<file path="src/rtl/mem_arbiter.sv">
// ---------------------------------------------------------------------------
// mem_arbiter
// Shares the single-port data memory (mem_data) between the core load/store
// path (port 0) and the host/debug loader (port 1).
//
// The arbiter takes one request at a time through IDLE -> ACCESS (-> RESP).
// - Contention is resolved round-robin. Port 0 wins the first contention after reset.
// - Out-of-range accesses raise err. An out-of-range write is suppressed.
//   An out-of-range read returns 0.
// - Read data is registered before it is returned.
//
// Optional feature: define MEM_ARB_PERF_EN to add per-port 16-bit saturating
// grant counters (p0_count, p1_count) with a synchronous clear (perf_clr).
// ---------------------------------------------------------------------------
module mem_arbiter #(
   parameter int p_WORD_LEN      = 16,
   parameter int p_ADDR_LEN      = 16,
   parameter int p_DATA_MEM_SIZE = 1024
) (
   input  logic                  clk,
   input  logic                  rst,
   // port 0: core load/store path
   input  logic                  p0_req,
   input  logic                  p0_wen,
   input  logic [p_ADDR_LEN-1:0] p0_addr,
   input  logic [p_WORD_LEN-1:0] p0_wdata,
   output logic                  p0_gnt,
   output logic                  p0_rvalid,
   output logic [p_WORD_LEN-1:0] p0_rdata,
   // port 1: host/debug loader
   input  logic                  p1_req,
   input  logic                  p1_wen,
   input  logic [p_ADDR_LEN-1:0] p1_addr,
   input  logic [p_WORD_LEN-1:0] p1_wdata,
   output logic                  p1_gnt,
   output logic                  p1_rvalid,
   output logic [p_WORD_LEN-1:0] p1_rdata,
   // mem_data interface
   output logic [p_ADDR_LEN-1:0] mem_addr,
   output logic [p_WORD_LEN-1:0] mem_wdata,
   output logic                  mem_wen,
   input  logic [p_WORD_LEN-1:0] mem_rdata,
`ifdef MEM_ARB_PERF_EN
   input  logic                  perf_clr,
   output logic [15:0]           p0_count,
   output logic [15:0]           p1_count,
`endif
   output logic                  busy,
   output logic                  err
);

   typedef enum logic [1:0] {
      ST_IDLE,
      ST_ACCESS,
      ST_RESP
   } state_e;

   localparam logic [31:0] lp_MEM_SIZE = 32'(p_DATA_MEM_SIZE);

   state_e                  state_q,   state_d;
   logic                    rr_last_q, rr_last_d;   // port granted most recently
   logic                    win_q,     win_d;       // port owning the current access
   logic                    wen_q,     wen_d;
   logic [p_ADDR_LEN-1:0]   addr_q,    addr_d;
   logic [p_WORD_LEN-1:0]   wdata_q,   wdata_d;
   logic [p_WORD_LEN-1:0]   rdata_q,   rdata_d;     // registered read response
   logic [p_WORD_LEN-1:0]   p0_hold_q, p0_hold_d;   // last data returned to port 0
   logic [p_WORD_LEN-1:0]   p1_hold_q, p1_hold_d;   // last data returned to port 1
   logic                    in_range;
   logic                    winner;

   // Unsigned full-width compare; addresses never wrap into the valid range.
   assign in_range = (32'(addr_q) < lp_MEM_SIZE);
   assign busy     = (state_q != ST_IDLE);

   // Next-state, arbitration and output decode.
   always_comb begin
      // NOTE: every signal gets a default before the case so no path leaves one
      // unassigned; that is what keeps this block free of inferred latches.
      state_d   = state_q;
      rr_last_d = rr_last_q;
      win_d     = win_q;
      wen_d     = wen_q;
      addr_d    = addr_q;
      wdata_d   = wdata_q;
      rdata_d   = rdata_q;
      p0_hold_d = p0_hold_q;
      p1_hold_d = p1_hold_q;
      p0_gnt    = 1'b0;
      p1_gnt    = 1'b0;
      p0_rvalid = 1'b0;
      p1_rvalid = 1'b0;
      p0_rdata  = p0_hold_q;
      p1_rdata  = p1_hold_q;
      mem_addr  = '0;
      mem_wdata = '0;
      mem_wen   = 1'b0;
      err       = 1'b0;

      // Single requester wins outright; on contention the port not served last wins.
      winner = (p0_req && p1_req) ? ~rr_last_q : p1_req;

      unique case (state_q)
         ST_IDLE: begin
            // Grants are combinational from req, so they are gated by reset
            // to keep every output low while reset is asserted.
            if ((p0_req || p1_req) && rst) begin
               p0_gnt    = ~winner;
               p1_gnt    = winner;
               win_d     = winner;
               rr_last_d = winner;
               wen_d     = winner ? p1_wen   : p0_wen;
               addr_d    = winner ? p1_addr  : p0_addr;
               wdata_d   = winner ? p1_wdata : p0_wdata;
               state_d   = ST_ACCESS;
            end
         end
         ST_ACCESS: begin
            mem_addr  = addr_q;
            mem_wdata = wdata_q;
            mem_wen   = wen_q & in_range;
            err       = ~in_range;
            if (wen_q) begin
               state_d = ST_IDLE;
            end else begin
               rdata_d = in_range ? mem_rdata : '0;
               state_d = ST_RESP;
            end
         end
         ST_RESP: begin
            if (win_q) begin
               p1_rvalid = 1'b1;
               p1_rdata  = rdata_q;
               p1_hold_d = rdata_q;
            end else begin
               p0_rvalid = 1'b1;
               p0_rdata  = rdata_q;
               p0_hold_d = rdata_q;
            end
            state_d = ST_IDLE;
         end
         default: state_d = ST_IDLE;
      endcase
   end

   // State and datapath registers; async reset clears everything so the
   // decoded memory strobes drop as soon as rst falls.
   always_ff @(posedge clk or negedge rst) begin
      if (!rst) begin
         state_q   <= ST_IDLE;
         rr_last_q <= 1'b1;
         win_q     <= 1'b0;
         wen_q     <= 1'b0;
         addr_q    <= '0;
         wdata_q   <= '0;
         rdata_q   <= '0;
         p0_hold_q <= '0;
         p1_hold_q <= '0;
      end else begin
         // NOTE: non-blocking assignments so every flop samples the values
         // from before this edge, independent of statement order.
         state_q   <= state_d;
         rr_last_q <= rr_last_d;
         win_q     <= win_d;
         wen_q     <= wen_d;
         addr_q    <= addr_d;
         wdata_q   <= wdata_d;
         rdata_q   <= rdata_d;
         p0_hold_q <= p0_hold_d;
         p1_hold_q <= p1_hold_d;
      end
   end

`ifdef MEM_ARB_PERF_EN
   logic [15:0] p0_count_q, p0_count_d;
   logic [15:0] p1_count_q, p1_count_d;

   // Saturating grant counters; clear beats increment in the same cycle.
   always_comb begin
      p0_count_d = p0_count_q;
      p1_count_d = p1_count_q;
      if (perf_clr) begin
         p0_count_d = '0;
         p1_count_d = '0;
      end else begin
         if (p0_gnt && (p0_count_q != 16'hFFFF)) p0_count_d = p0_count_q + 16'd1;
         if (p1_gnt && (p1_count_q != 16'hFFFF)) p1_count_d = p1_count_q + 16'd1;
      end
   end

   // Counter registers.
   always_ff @(posedge clk or negedge rst) begin
      if (!rst) begin
         p0_count_q <= '0;
         p1_count_q <= '0;
      end else begin
         p0_count_q <= p0_count_d;
         p1_count_q <= p1_count_d;
      end
   end

   assign p0_count = p0_count_q;
   assign p1_count = p1_count_q;
`endif

endmodule

</file>
<file path="config.mk">
export PLATFORM = asap7
export DESIGN_NAME = mem_arbiter
export DESIGN_NICKNAME = d
export VERILOG_FILES = /design/src/rtl/mem_arbiter.sv
export SDC_FILE = /design/constraint.sdc
export NUM_CORES = 1
export LEC_CHECK = 0
export BUFFER_PORTS_ARGS = -buffer_cell BUFx3_ASAP7_75t_R
export CAP_MARGIN = 20
export CORE_ASPECT_RATIO = 0.75
export CORE_MARGIN = 0.5
export CORE_UTILIZATION = 45
export CORNER = BC
export CTS_CLUSTER_SIZE = 14
export DETAILED_ROUTE_END_ITERATION = 10
export PLACE_DENSITY = 0.81
export SYNTH_ARGS = -nofsm -noshare
export SYNTH_HDL_FRONTEND = slang
export SYNTH_SLANG_ARGS = --single-unit
export TNS_END_PERCENT = 30
</file>
<file path="constraint.sdc">
# times in ps, capacitances in fF
create_clock -name clk -period 582 [get_ports clk]
set_clock_uncertainty 20 [all_clocks]
set_input_delay 58.2 -clock clk [delete_from_list [all_inputs] [get_ports clk]]
set_output_delay 58.2 -clock clk [all_outputs]
set_load 5 [all_outputs]
</file>
Word level (Yosys, flattened, before mapping) --
Cells that the tools add are included.
Word-level totals: register bits after elaboration 85, logic and storage cells 49, output and inout port bits 71, input port bits 86
Cells by class: bitwise gates (word level) 5, $lt $le $gt $ge 1, reduce and logical (&&, ||, !) cells 7, multiplexer cells 24, equal/unequal tests 3
Operators with widths (number):
- $mux 16 | 9
- $lt 16x11->1 const B | 1
- $mux 1 | 12
- $mux 2 | 2
- $not 1->1 | 4
- $pmux 2 s2 | 1
- $reduce_and 2->1 | 2
- $eq 2x1->1 const B | 1
- $eq 2x2->1 const B | 1
- $logic_and 1x1->1 | 2
- $logic_not 2->1 | 1
- $ne 2x2->1 const B | 1
- $reduce_bool 2->1 | 1
- $and 1x1->1 | 1
- $logic_or 1x1->1 | 1

Longest topological paths before layout --
Gate-level depths: netlist of the first run.
depth after elaboration 5, gate-level depth with buffers 6

Worst setup path before layout of the first run --
Ideal clock, no wire load.
path kind register to output, start point reg state_q[0], end point out p1_rdata[10], required time 503.8 ps, data arrival time 174.1 ps, cell stages (with the launch flop) 7, path slack 329.7 ps, path through DFFASRHQNx1 -> INVx2 -> OR3x1 -> BUFx2 -> BUFx2 -> NAND2x1 -> OA21x2
On the way: cells in the longest elaborated chain, start to end 2
RTL lines:
- from (decl) | line 60 | state_e state_q, state_d;
- from (signal assigned) | line 162 | state_q <= state_d;
- $eq 2x2->1 | line 103 | unique case (state_q)
- $mux 16 | line 103
- to (decl) | line 37 | output logic [p_WORD_LEN-1:0] p1_rdata,
Every way passes these cells.

Worst setup path after layout of the first run --
start point reg state_q[1], end point out p0_gnt
On the way: cells in the longest elaborated chain, start to end 2
RTL lines:
- $logic_not 2->1 | line 103
- $mux 1 | line 103
- to (decl) | line 27 | output logic p0_gnt,
Every way passes these cells.

==> run_results.csv, run 1 <==
group,metric,value,unit
status,result_of_the_run,"finished clean",
worst_setup_path,critical_path_arrival,349,ps
routing,viasPerCell,6.650,
floorplanning,pin_count,157,
finish,multi_input_gate_area,24.28,um2
timing,final_min_period_over_clock_period,73.42,%
hold_path,hold_path_class,"input pin to async pin",
synthesis,synth.most_common_cell,"DFFASRHQNx1_ASAP7_75t_R",
routing,routed_wirelength,1.363,mm
timing,setup_violations,0,
routing,drc,0,
timing,min_period,427.3,ps
job,max_cap_viol_count,0,
clock_tree,cts.repair_timing.setup_buffer_count,0,
clock_tree,ctsLongestPathBuffers,2,
floorplanning,coreArea,134.3,um2
worst_setup_path,critical_path.most_common_cell,"BUFx3_ASAP7_75t_R",
finish,seqCellArea,32.22,um2
floorplanning,die_width,14.53,um
synthesis,synth_seq_cells,85,
pwr,power_leakage,39.85,nW
clock_tree,clk_root_buffer_cell,"BUFx4_ASAP7_75t_R",
placed_design,placer_congestion,0.5507,
routing,antenna_violating_nets_post_route,0,
global_routing,grt_pass1_wl,2.149,mm
global_routing,grt_max_degree,62,
synthesis,synth-seq-area-share,52.16,%
synthesis,synth_top_flop_cell,"DFFASRHQNx1_ASAP7_75t_R",
routing,drt_pass1_iterations,4,
timing,rsz_0062_raised_after_global_routing,"no",
pwr,cellPowerDensity,11210,nW/um2
timing,report.final.slew_viol_count,0,
floorplanning,die_h,11.15,um
synthesis,asyncSetResetFlopFracSynth,100.0,%
worst_setup_path,r2r-start,"state_q[1]",
timing,final_hold_viol_count,0,
global_routing,grt.overflow.total,0,
worst_setup_path,cp_max_fo,38,
routing,wl_m2,511,um
worst_setup_path,timing.critical_path.to_type,"output pin",
clock_tree,clock-sinks,85,
clock_tree,ctsHtreeMaxLevel,3,
clock_tree,cts_tree,"built",
floorplanning,placement_rows,37,
worst_setup_path,startpoint_types,"register",
synthesis,syn_area_per_cell,0.1464,um2
finish,final_cells,720,
worst_setup_path,timing.critical_path.cells,"BUFx3 > AND3x1 > OAI21x1 > INVx2 > AND2x2 > BUFx3",
finish,num_antenna_cells,0,
timing,hold-worst-slack,3.550,ps
pwr,power.ir.vdd_worst,0.003656,V
synthesis,synth_area_leader_cell,"DFFASRHQNx1_ASAP7_75t_R",
finish,filler_cell_count,687,
routing,wl_m4,178,um
timing,worst_pin_slew,223.1,ps
worst_setup_path,critical_path.slowest_cell,"INVx2_ASAP7_75t_R",
worst_setup_path,timing.critical_path.slowest_cell_delay,78,ps
worst_setup_path,reg_to_reg_end,"wdata_q[8]",
finish,post-route-cell-area,80.60,um2
clock_tree,clk_transition_reported_paths,20,ps
worst_setup_path,setup_slack_reg_to_reg,262,ps
timing,final_setup_tns,0,ps
synthesis,netlist-cell-type-count,18,
finish,areaGrowthSynthToFinish,30.47,%
finish,final_nets,727,
placed_design,detailed_place.area,78.78,um2
placed_design,hpwlAfterDp,987,um
finish,post_route_cells_drive_above_1_share,43.03,%
floorplanning,dieArea,162.0,um2
synthesis,netlist_area,61.78,um2
timing,slew-limit-headroom,30.27,%
timing,fmaxAchievable,2340,MHz
worst_setup_path,worst_r2r_path_depth,5,
clock_tree,cts_buffers,9,
worst_setup_path,worst-endpoint-required,504,ps
synthesis,synth_top_cells_by_area,"DFFASRHQNx1_ASAP7_75t_R 52%, OA21x2_ASAP7_75t_R 11%, AO221x1_ASAP7_75t_R 7.8%",
synthesis,fraction_of_synthesized_cell_area_taken_by_the_top_area_cell_type,52.16,%
routing,m3_length,630,um
worst_setup_path,worst-setup-path-type,"register to output pin",
synthesis,synthTopCellsByCount,"85 x DFFASRHQNx1_ASAP7_75t_R, 65 x OA21x2_ASAP7_75t_R, 55 x INVx1_ASAP7_75t_R",
placed_design,port-buffer-count,156,
routing,dr.first_iter.drc_count,191,
synthesis,yosysWarningCount,1,
global_routing,via_count_of_the_first_global_routing_pass,4459,
placed_design,placedCellCount,703,
routing,final_routed_wire_length_divided_by_cell_count,1.893,um
synthesis,postSynthCellCount,422,
floorplanning,initial_core_util,45.99,%
clock_tree,insertion_delay,48,ps
global_routing,grt_util_overall,10.40,%
routing,dr_total_vias,4788,
-- layout make-up --
class	count	share of cell area, %
clock buffers	12	1.737
clock inverters	4	0.4342
inverters	58	3.202
multi-input cells	243	30.12
flip-flops and latches	85	39.98
well taps	74	2.677
tie cells	85	4.613
repair buffers	159	17.24
-- power by group --
part	internal, W	total (W)	switching [W]
logic	0.000203	0.000437	0.000233
registers	0.000296	0.000327	0.0000300
clock network	0.0000629	0.000140	0.0000772
total	0.000563	0.000903	0.000340
-- per-layer routing --
layer	part of all wire, %	track usage [%]	up-vias
M4	13	4.716	80
M6	0	0	0
M5	3.2	2.892	0
M3	46	19.11	388
M1	-	-	1770
M2	37	24.73	2550
M7	0	0	-
-- state kept, by name, indices dropped and copies added (netlist names) --
| signal | count |
|---|---|
| addr_q | 16 |
| p0_hold_q | 16 |
| p1_hold_q | 16 |
| rdata_q | 16 |
| rr_last_q | 1 |
| state_q | 2 |
| wdata_q | 16 |
| wen_q | 1 |
| win_q | 1 |
-- layout by cell type (no fill, tap or decap), types with 3 or more instances in the layout --
cell / instances
AND2x2_ASAP7_75t_R: 34
AND3x1_ASAP7_75t_R: 50
AO21x1_ASAP7_75t_R: 19
AO221x1_ASAP7_75t_R: 33
BUFx3_ASAP7_75t_R: 158
BUFx4_ASAP7_75t_R: 9
DFFASRHQNx1_ASAP7_75t_R: 85
INVx1_ASAP7_75t_R: 55
INVx2_ASAP7_75t_R: 3
NAND2x1_ASAP7_75t_R: 34
OA21x2_ASAP7_75t_R: 65
TIEHIx1_ASAP7_75t_R: 85
-- worst max-delay path, delay by kind of cell (launching register included) --
family	cells	cell delay (ps)
AOI/OAI and AO/OA	1	55
buffers and inverters	3	131
and+or+nand+nor	2	58
DFF	1	41
-- how the worst max path moves through the flow --
stage / start / endpoint / slack [ps] / depth (start not counted)
4_1_cts: state_q[1] / p0_gnt / 156 / 6
5_1_grt: state_q[1] / p0_gnt / 144 / 6
3_5_place_dp: rst / p0_gnt / 200 / 6
3_3_place_gp: rst / p0_gnt / 206 / 6
2_1_floorplan: state_q[0] / p1_rdata[10] / 330 / 6
6_report: state_q[1] / p0_gnt / 155 / 6
-- metrics by stage --
stage	power [W]	setup WS (ps)	util [%]
after global placement	0.0007635	205.9	58.65
after CTS	0.0009055	156.4	60.00
after detailed placement	0.0007688	199.6	58.65
after global routing	0.0009284	143.9	60.00
after floorplan	0.0006374	329.7	-
final	0.0009034	154.7	60.00
-- logic make-up after synthesis --
| logic type | share of synthesized area, % |
|---|---|
| and+or+nand+nor | 17.89 |
| buffers and inverters | 8.473 |
| other | 0.07080 |
| DFF | 52.16 |
| AOI/OAI and AO/OA | 21.41 |
-- timing repair --
item	in CTS	in global routing
resized for setup	0	0
hold endpoints to repair	24	0
hold buffers	1	0
Power figures use the tool's default switching activity.
==> run 2: changes to the inputs <==
--- a/config.mk
+++ b/config.mk
@@ -5,6 +5,7 @@
 export SDC_FILE = /design/constraint.sdc
 export NUM_CORES = 1
 export LEC_CHECK = 0
+export ABC_AREA = 1
 export BUFFER_PORTS_ARGS = -buffer_cell BUFx3_ASAP7_75t_R
 export CAP_MARGIN = 20
 export CORE_ASPECT_RATIO = 0.75
@@ -13,7 +14,7 @@
 export CORNER = BC
 export CTS_CLUSTER_SIZE = 14
 export DETAILED_ROUTE_END_ITERATION = 10
-export PLACE_DENSITY = 0.81
+export PLACE_DENSITY = 0.82
 export SYNTH_ARGS = -nofsm -noshare
 export SYNTH_HDL_FRONTEND = slang
 export SYNTH_SLANG_ARGS = --single-unit
==> constraint.sdc (replaced) <==
# times in ps, capacitances in fF
create_clock -name clk -period 380 [get_ports clk]
set_clock_uncertainty 20 [all_clocks]
set_input_delay 38 -clock clk [delete_from_list [all_inputs] [get_ports clk]]
set_output_delay 38 -clock clk [all_outputs]
set_load 5 [all_outputs]
==> run_results.csv, run 2 <==
group,metric,value,unit
timing,final_setup_tns,0,ps
synthesis,synth_seq_cells,85,
timing,final_hold_viol_count,0,
clock_tree,cts_buffers,9,
worst_setup_path,cp_num_buf_inv,3,
synthesis,synth_top_cells_by_area,"DFFASRHQNx1_ASAP7_75t_R 45%, NAND2x1_ASAP7_75t_R 17%, OAI21x1_ASAP7_75t_R 14%",
routing,final_routed_wire_length_divided_by_cell_count,1.624,um
global_routing,grt_util_overall,11.02,%
clock_tree,clock-sinks,85,
finish,areaGrowthSynthToFinish,41.55,%
pwr,cellPowerDensity,16250,nW/um2
routing,viasPerCell,6.013,
placed_design,hpwlAfterDp,1.079,mm
finish,post-route-cell-area,100.4,um2
timing,setup_violations,0,
routing,routed_wirelength,1.603,mm
synthesis,synth_top_flop_cell,"DFFASRHQNx1_ASAP7_75t_R",
pwr,power_leakage,50.96,nW
synthesis,syn_area_per_cell,0.1313,um2
synthesis,synthTopCellsByCount,"138 x NAND2x1_ASAP7_75t_R, 88 x INVx1_ASAP7_75t_R, 86 x OAI21x1_ASAP7_75t_R",
synthesis,synth-compound-area-share,18.75,%
worst_setup_path,startpoint_types,"register",
pwr,power.switching,0.0006802,W
routing,m3_length,840,um
clock_tree,clk_transition_reported_paths,21,ps
status,result_of_the_run,"finished clean",
synthesis,netlist-cell-type-count,15,
synthesis,synth-seq-area-share,45.44,%
synthesis,postSynthCellCount,540,
routing,drt_pass1_iterations,4,
clock_tree,cts_tree,"built",
pwr,design_internal_power,0.0009512,W
hold_path,hold_depth,6,
routing,dr_total_vias,5935,
routing,dr.first_iter.drc_count,98,
timing,fmaxAchievable,2840,MHz
routing,antenna_violating_nets_post_route,0,
worst_setup_path,worst-setup-path-type,"register to output pin",
synthesis,asyncSetResetFlopFracSynth,100.0,%
routing,wl_m4,165,um
global_routing,via_count_of_the_first_global_routing_pass,5849,
pwr,power_switching_share,41.69,%
worst_setup_path,cp_max_fo,35,
finish,leading_cell_types_in_the_layout_fill_and_taps_excluded,"165 x BUFx3_ASAP7_75t_R, 138 x NAND2x1_ASAP7_75t_R, 136 x BUFx2_ASAP7_75t_R",
timing,rsz_0062_raised_after_global_routing,"no",
worst_setup_path,critical_path.slowest_cell,"DFFASRHQNx1_ASAP7_75t_R",
placed_design,port-buffer-count,156,
timing,worst_pin_slew,176.0,ps
synthesis,main_combinational_cell_family_by_area_after_synthesis,"simple AND/OR/NAND/NOR gates",
synthesis,synth_area_leader_cell,"DFFASRHQNx1_ASAP7_75t_R",
synthesis,fraction_of_synthesized_cell_area_taken_by_the_top_area_cell_type,45.44,%
pwr,share_clk_of_total_power,13.8,%
finish,post-route-util,64.47,%
floorplanning,pin_count,157,
worst_setup_path,r2r-start,"state_q[1]",
global_routing,grt.overflow.total,0,
floorplanning,placement_rows,40,
worst_setup_path,critical_path.top_delay_family,"buffers and inverters",
worst_setup_path,critical_path.most_common_cell,"BUFx3_ASAP7_75t_R",
placed_design,detailed_place.area,88.66,um2
worst_setup_path,reg_to_reg_end,"addr_q[14]",
clock_tree,cts_hold_buf,133,
clock_tree,clk_root_buffer_cell,"BUFx4_ASAP7_75t_R",
floorplanning,dieArea,183.9,um2
synthesis,yosysWarningCount,1,
worst_setup_path,timing.critical_path.slowest_cell_delay,54,ps
synthesis,netlist_area,70.92,um2
synthesis,yosys.area_share.adder,0,%
synthesis,synth_xor_xnor_area_share,0,%
clock_tree,cts.repair_timing.setup_buffer_count,0,
placed_design,placedCellCount,835,
worst_setup_path,worst-endpoint-required,322,ps
finish,num_antenna_cells,0,
floorplanning,initial_core_util,45.54,%
worst_setup_path,critical_path_arrival,294,ps
worst_setup_path,worst_r2r_path_depth,6,
finish,final_nets,988,
worst_setup_path,timing.critical_path.cells,"INVx2 > NOR2x1 > NAND2x1 > BUFx3 > OA21x2 > BUFx3",
placed_design,placer_congestion,0.5812,
timing,report.final.slew_viol_count,0,
timing,slew-limit-headroom,44.98,%
pwr,share_comb_of_total_power,53.5,%
floorplanning,coreArea,155.7,um2
pwr,power.ir.vdd_worst,0.005234,V
synthesis,synth-simple-area-share,26.23,%
global_routing,grt_max_degree,86,
synthesis,synth.most_common_cell,"NAND2x1_ASAP7_75t_R",
hold_path,hold-path-endpoint,"addr_q[4]",
floorplanning,die_width,15.50,um
finish,post_route_cells_drive_above_1_share,39.14,%
routing,drc,0,
clock_tree,ctsHtreeMaxLevel,3,
clock_tree,cts-resized-gates,0,
pwr,reg_power_share,32.7,%
finish,layout_commonest_cell,"BUFx3_ASAP7_75t_R",
finish,final_cells,987,
timing,min_period,352.2,ps
worst_setup_path,setup_slack_reg_to_reg,81,ps
worst_setup_path,timing.critical_path.to_type,"output pin",
hold_path,min-delay-start,"p0_addr[4]",
clock_tree,insertion_delay,49,ps
routing,wl_m2,531,um
job,max_cap_viol_count,0,
global_routing,grt_pass1_wl,2.618,mm
hold_path,hold_path_class,"input pin to register",
floorplanning,die_h,11.87,um
clock_tree,ctsLongestPathBuffers,2,
timing,final_min_period_over_clock_period,92.67,%
==> run 2: cell types whose count changed after synthesis, moves of 2 or more <==
cell,previous run,this run
AND2x2_ASAP7_75t_R,34,3
AND3x1_ASAP7_75t_R,50,33
AND4x1_ASAP7_75t_R,2,0
AO21x1_ASAP7_75t_R,19,0
AO221x1_ASAP7_75t_R,33,0
BUFx3_ASAP7_75t_R,7,5
BUFx6f_ASAP7_75t_R,0,3
INVx1_ASAP7_75t_R,55,88
INVx2_ASAP7_75t_R,3,1
NAND2x1_ASAP7_75t_R,34,138
NOR2x1_ASAP7_75t_R,1,36
OA21x2_ASAP7_75t_R,65,32
OAI21x1_ASAP7_75t_R,1,86
==> run 2: power groups by stage <==
stage | Combinational, W | Sequential (W) | Clock [W]
final | 0.000873 | 0.000534 | 0.000224
after global routing | 0.000905 | 0.000539 | 0.000234
after CTS | 0.000869 | 0.000534 | 0.000226
after detailed placement | 0.000801 | 0.000544 | 0
after global placement | 0.000791 | 0.000542 | 0
after floorplan | 0.000596 | 0.000533 | 0
==> run 2: stage by stage <==
| stage | total power [W] | setup WS [ps] | hold WS, ps |
|---|---|---|---|
| 2_1_floorplan | 0.001129 | 159.1 | -7.792 |
| 3_3_place_gp | 0.001334 | 93.57 | 20.75 |
| 3_5_place_dp | 0.001344 | 90.36 | 20.83 |
| 4_1_cts | 0.001628 | 34.90 | 0.2682 |
| 5_1_grt | 0.001679 | 19.86 | 0.1714 |
| 6_report | 0.001631 | 27.84 | 1.214 |
==> run 2: worst reg2reg max path: stages, from the launching register on <==
cell and delay [ps]:
DFFASRHQNx1_ASAP7_75t_R 88, NAND2x2_ASAP7_75t_R 33, NOR2x1_ASAP7_75t_R 51, BUFx3_ASAP7_75t_R 54, NAND2x1_ASAP7_75t_R 24, OAI21x1_ASAP7_75t_R 9, BUFx2_ASAP7_75t_R 15
==> run 2: how the worst max path moves through the flow <==
stage | startpoint | endpoint | slack (ps) | cells after the start
4_1_cts | state_q[1] | p1_gnt | 35 | 5
3_3_place_gp | state_q[1] | p1_gnt | 94 | 5
2_1_floorplan | state_q[0] | p0_rdata[10] | 159 | 6
6_report | state_q[0] | p0_rdata[0] | 28 | 6
3_5_place_dp | state_q[1] | p1_gnt | 90 | 5
5_1_grt | state_q[0] | p0_rdata[15] | 20 | 7
==> run 2: kinds of logic (layout without fill, tap and decap cells) <==
| group | count (synthesis) | in the layout |
|---|---|---|
| buffers and inverters | 124 | 407 |
| AOI/OAI and AO/OA | 118 | 118 |
| other | 1 | 85 |
| DFF | 85 | 85 |
| and+or+nand+nor | 212 | 212 |
==> run 2: area by class of cell <==
type,instances,area (um2)
clock buffer,11,1.327
clock inverter,5,0.4811
fill,759,55.33
inverter,89,3.907
multi-input combinational,330,31.90
sequential,85,32.22
tap,80,2.333
tie,85,3.718
timing repair buffer,302,24.49
==> run 2: metal layers <==
layer	track usage (%)	part of all wire, %
M2	23.58	33
M3	23.92	52
M4	3.318	10
M5	2.952	4.1
M6	0	0
M7	0	0
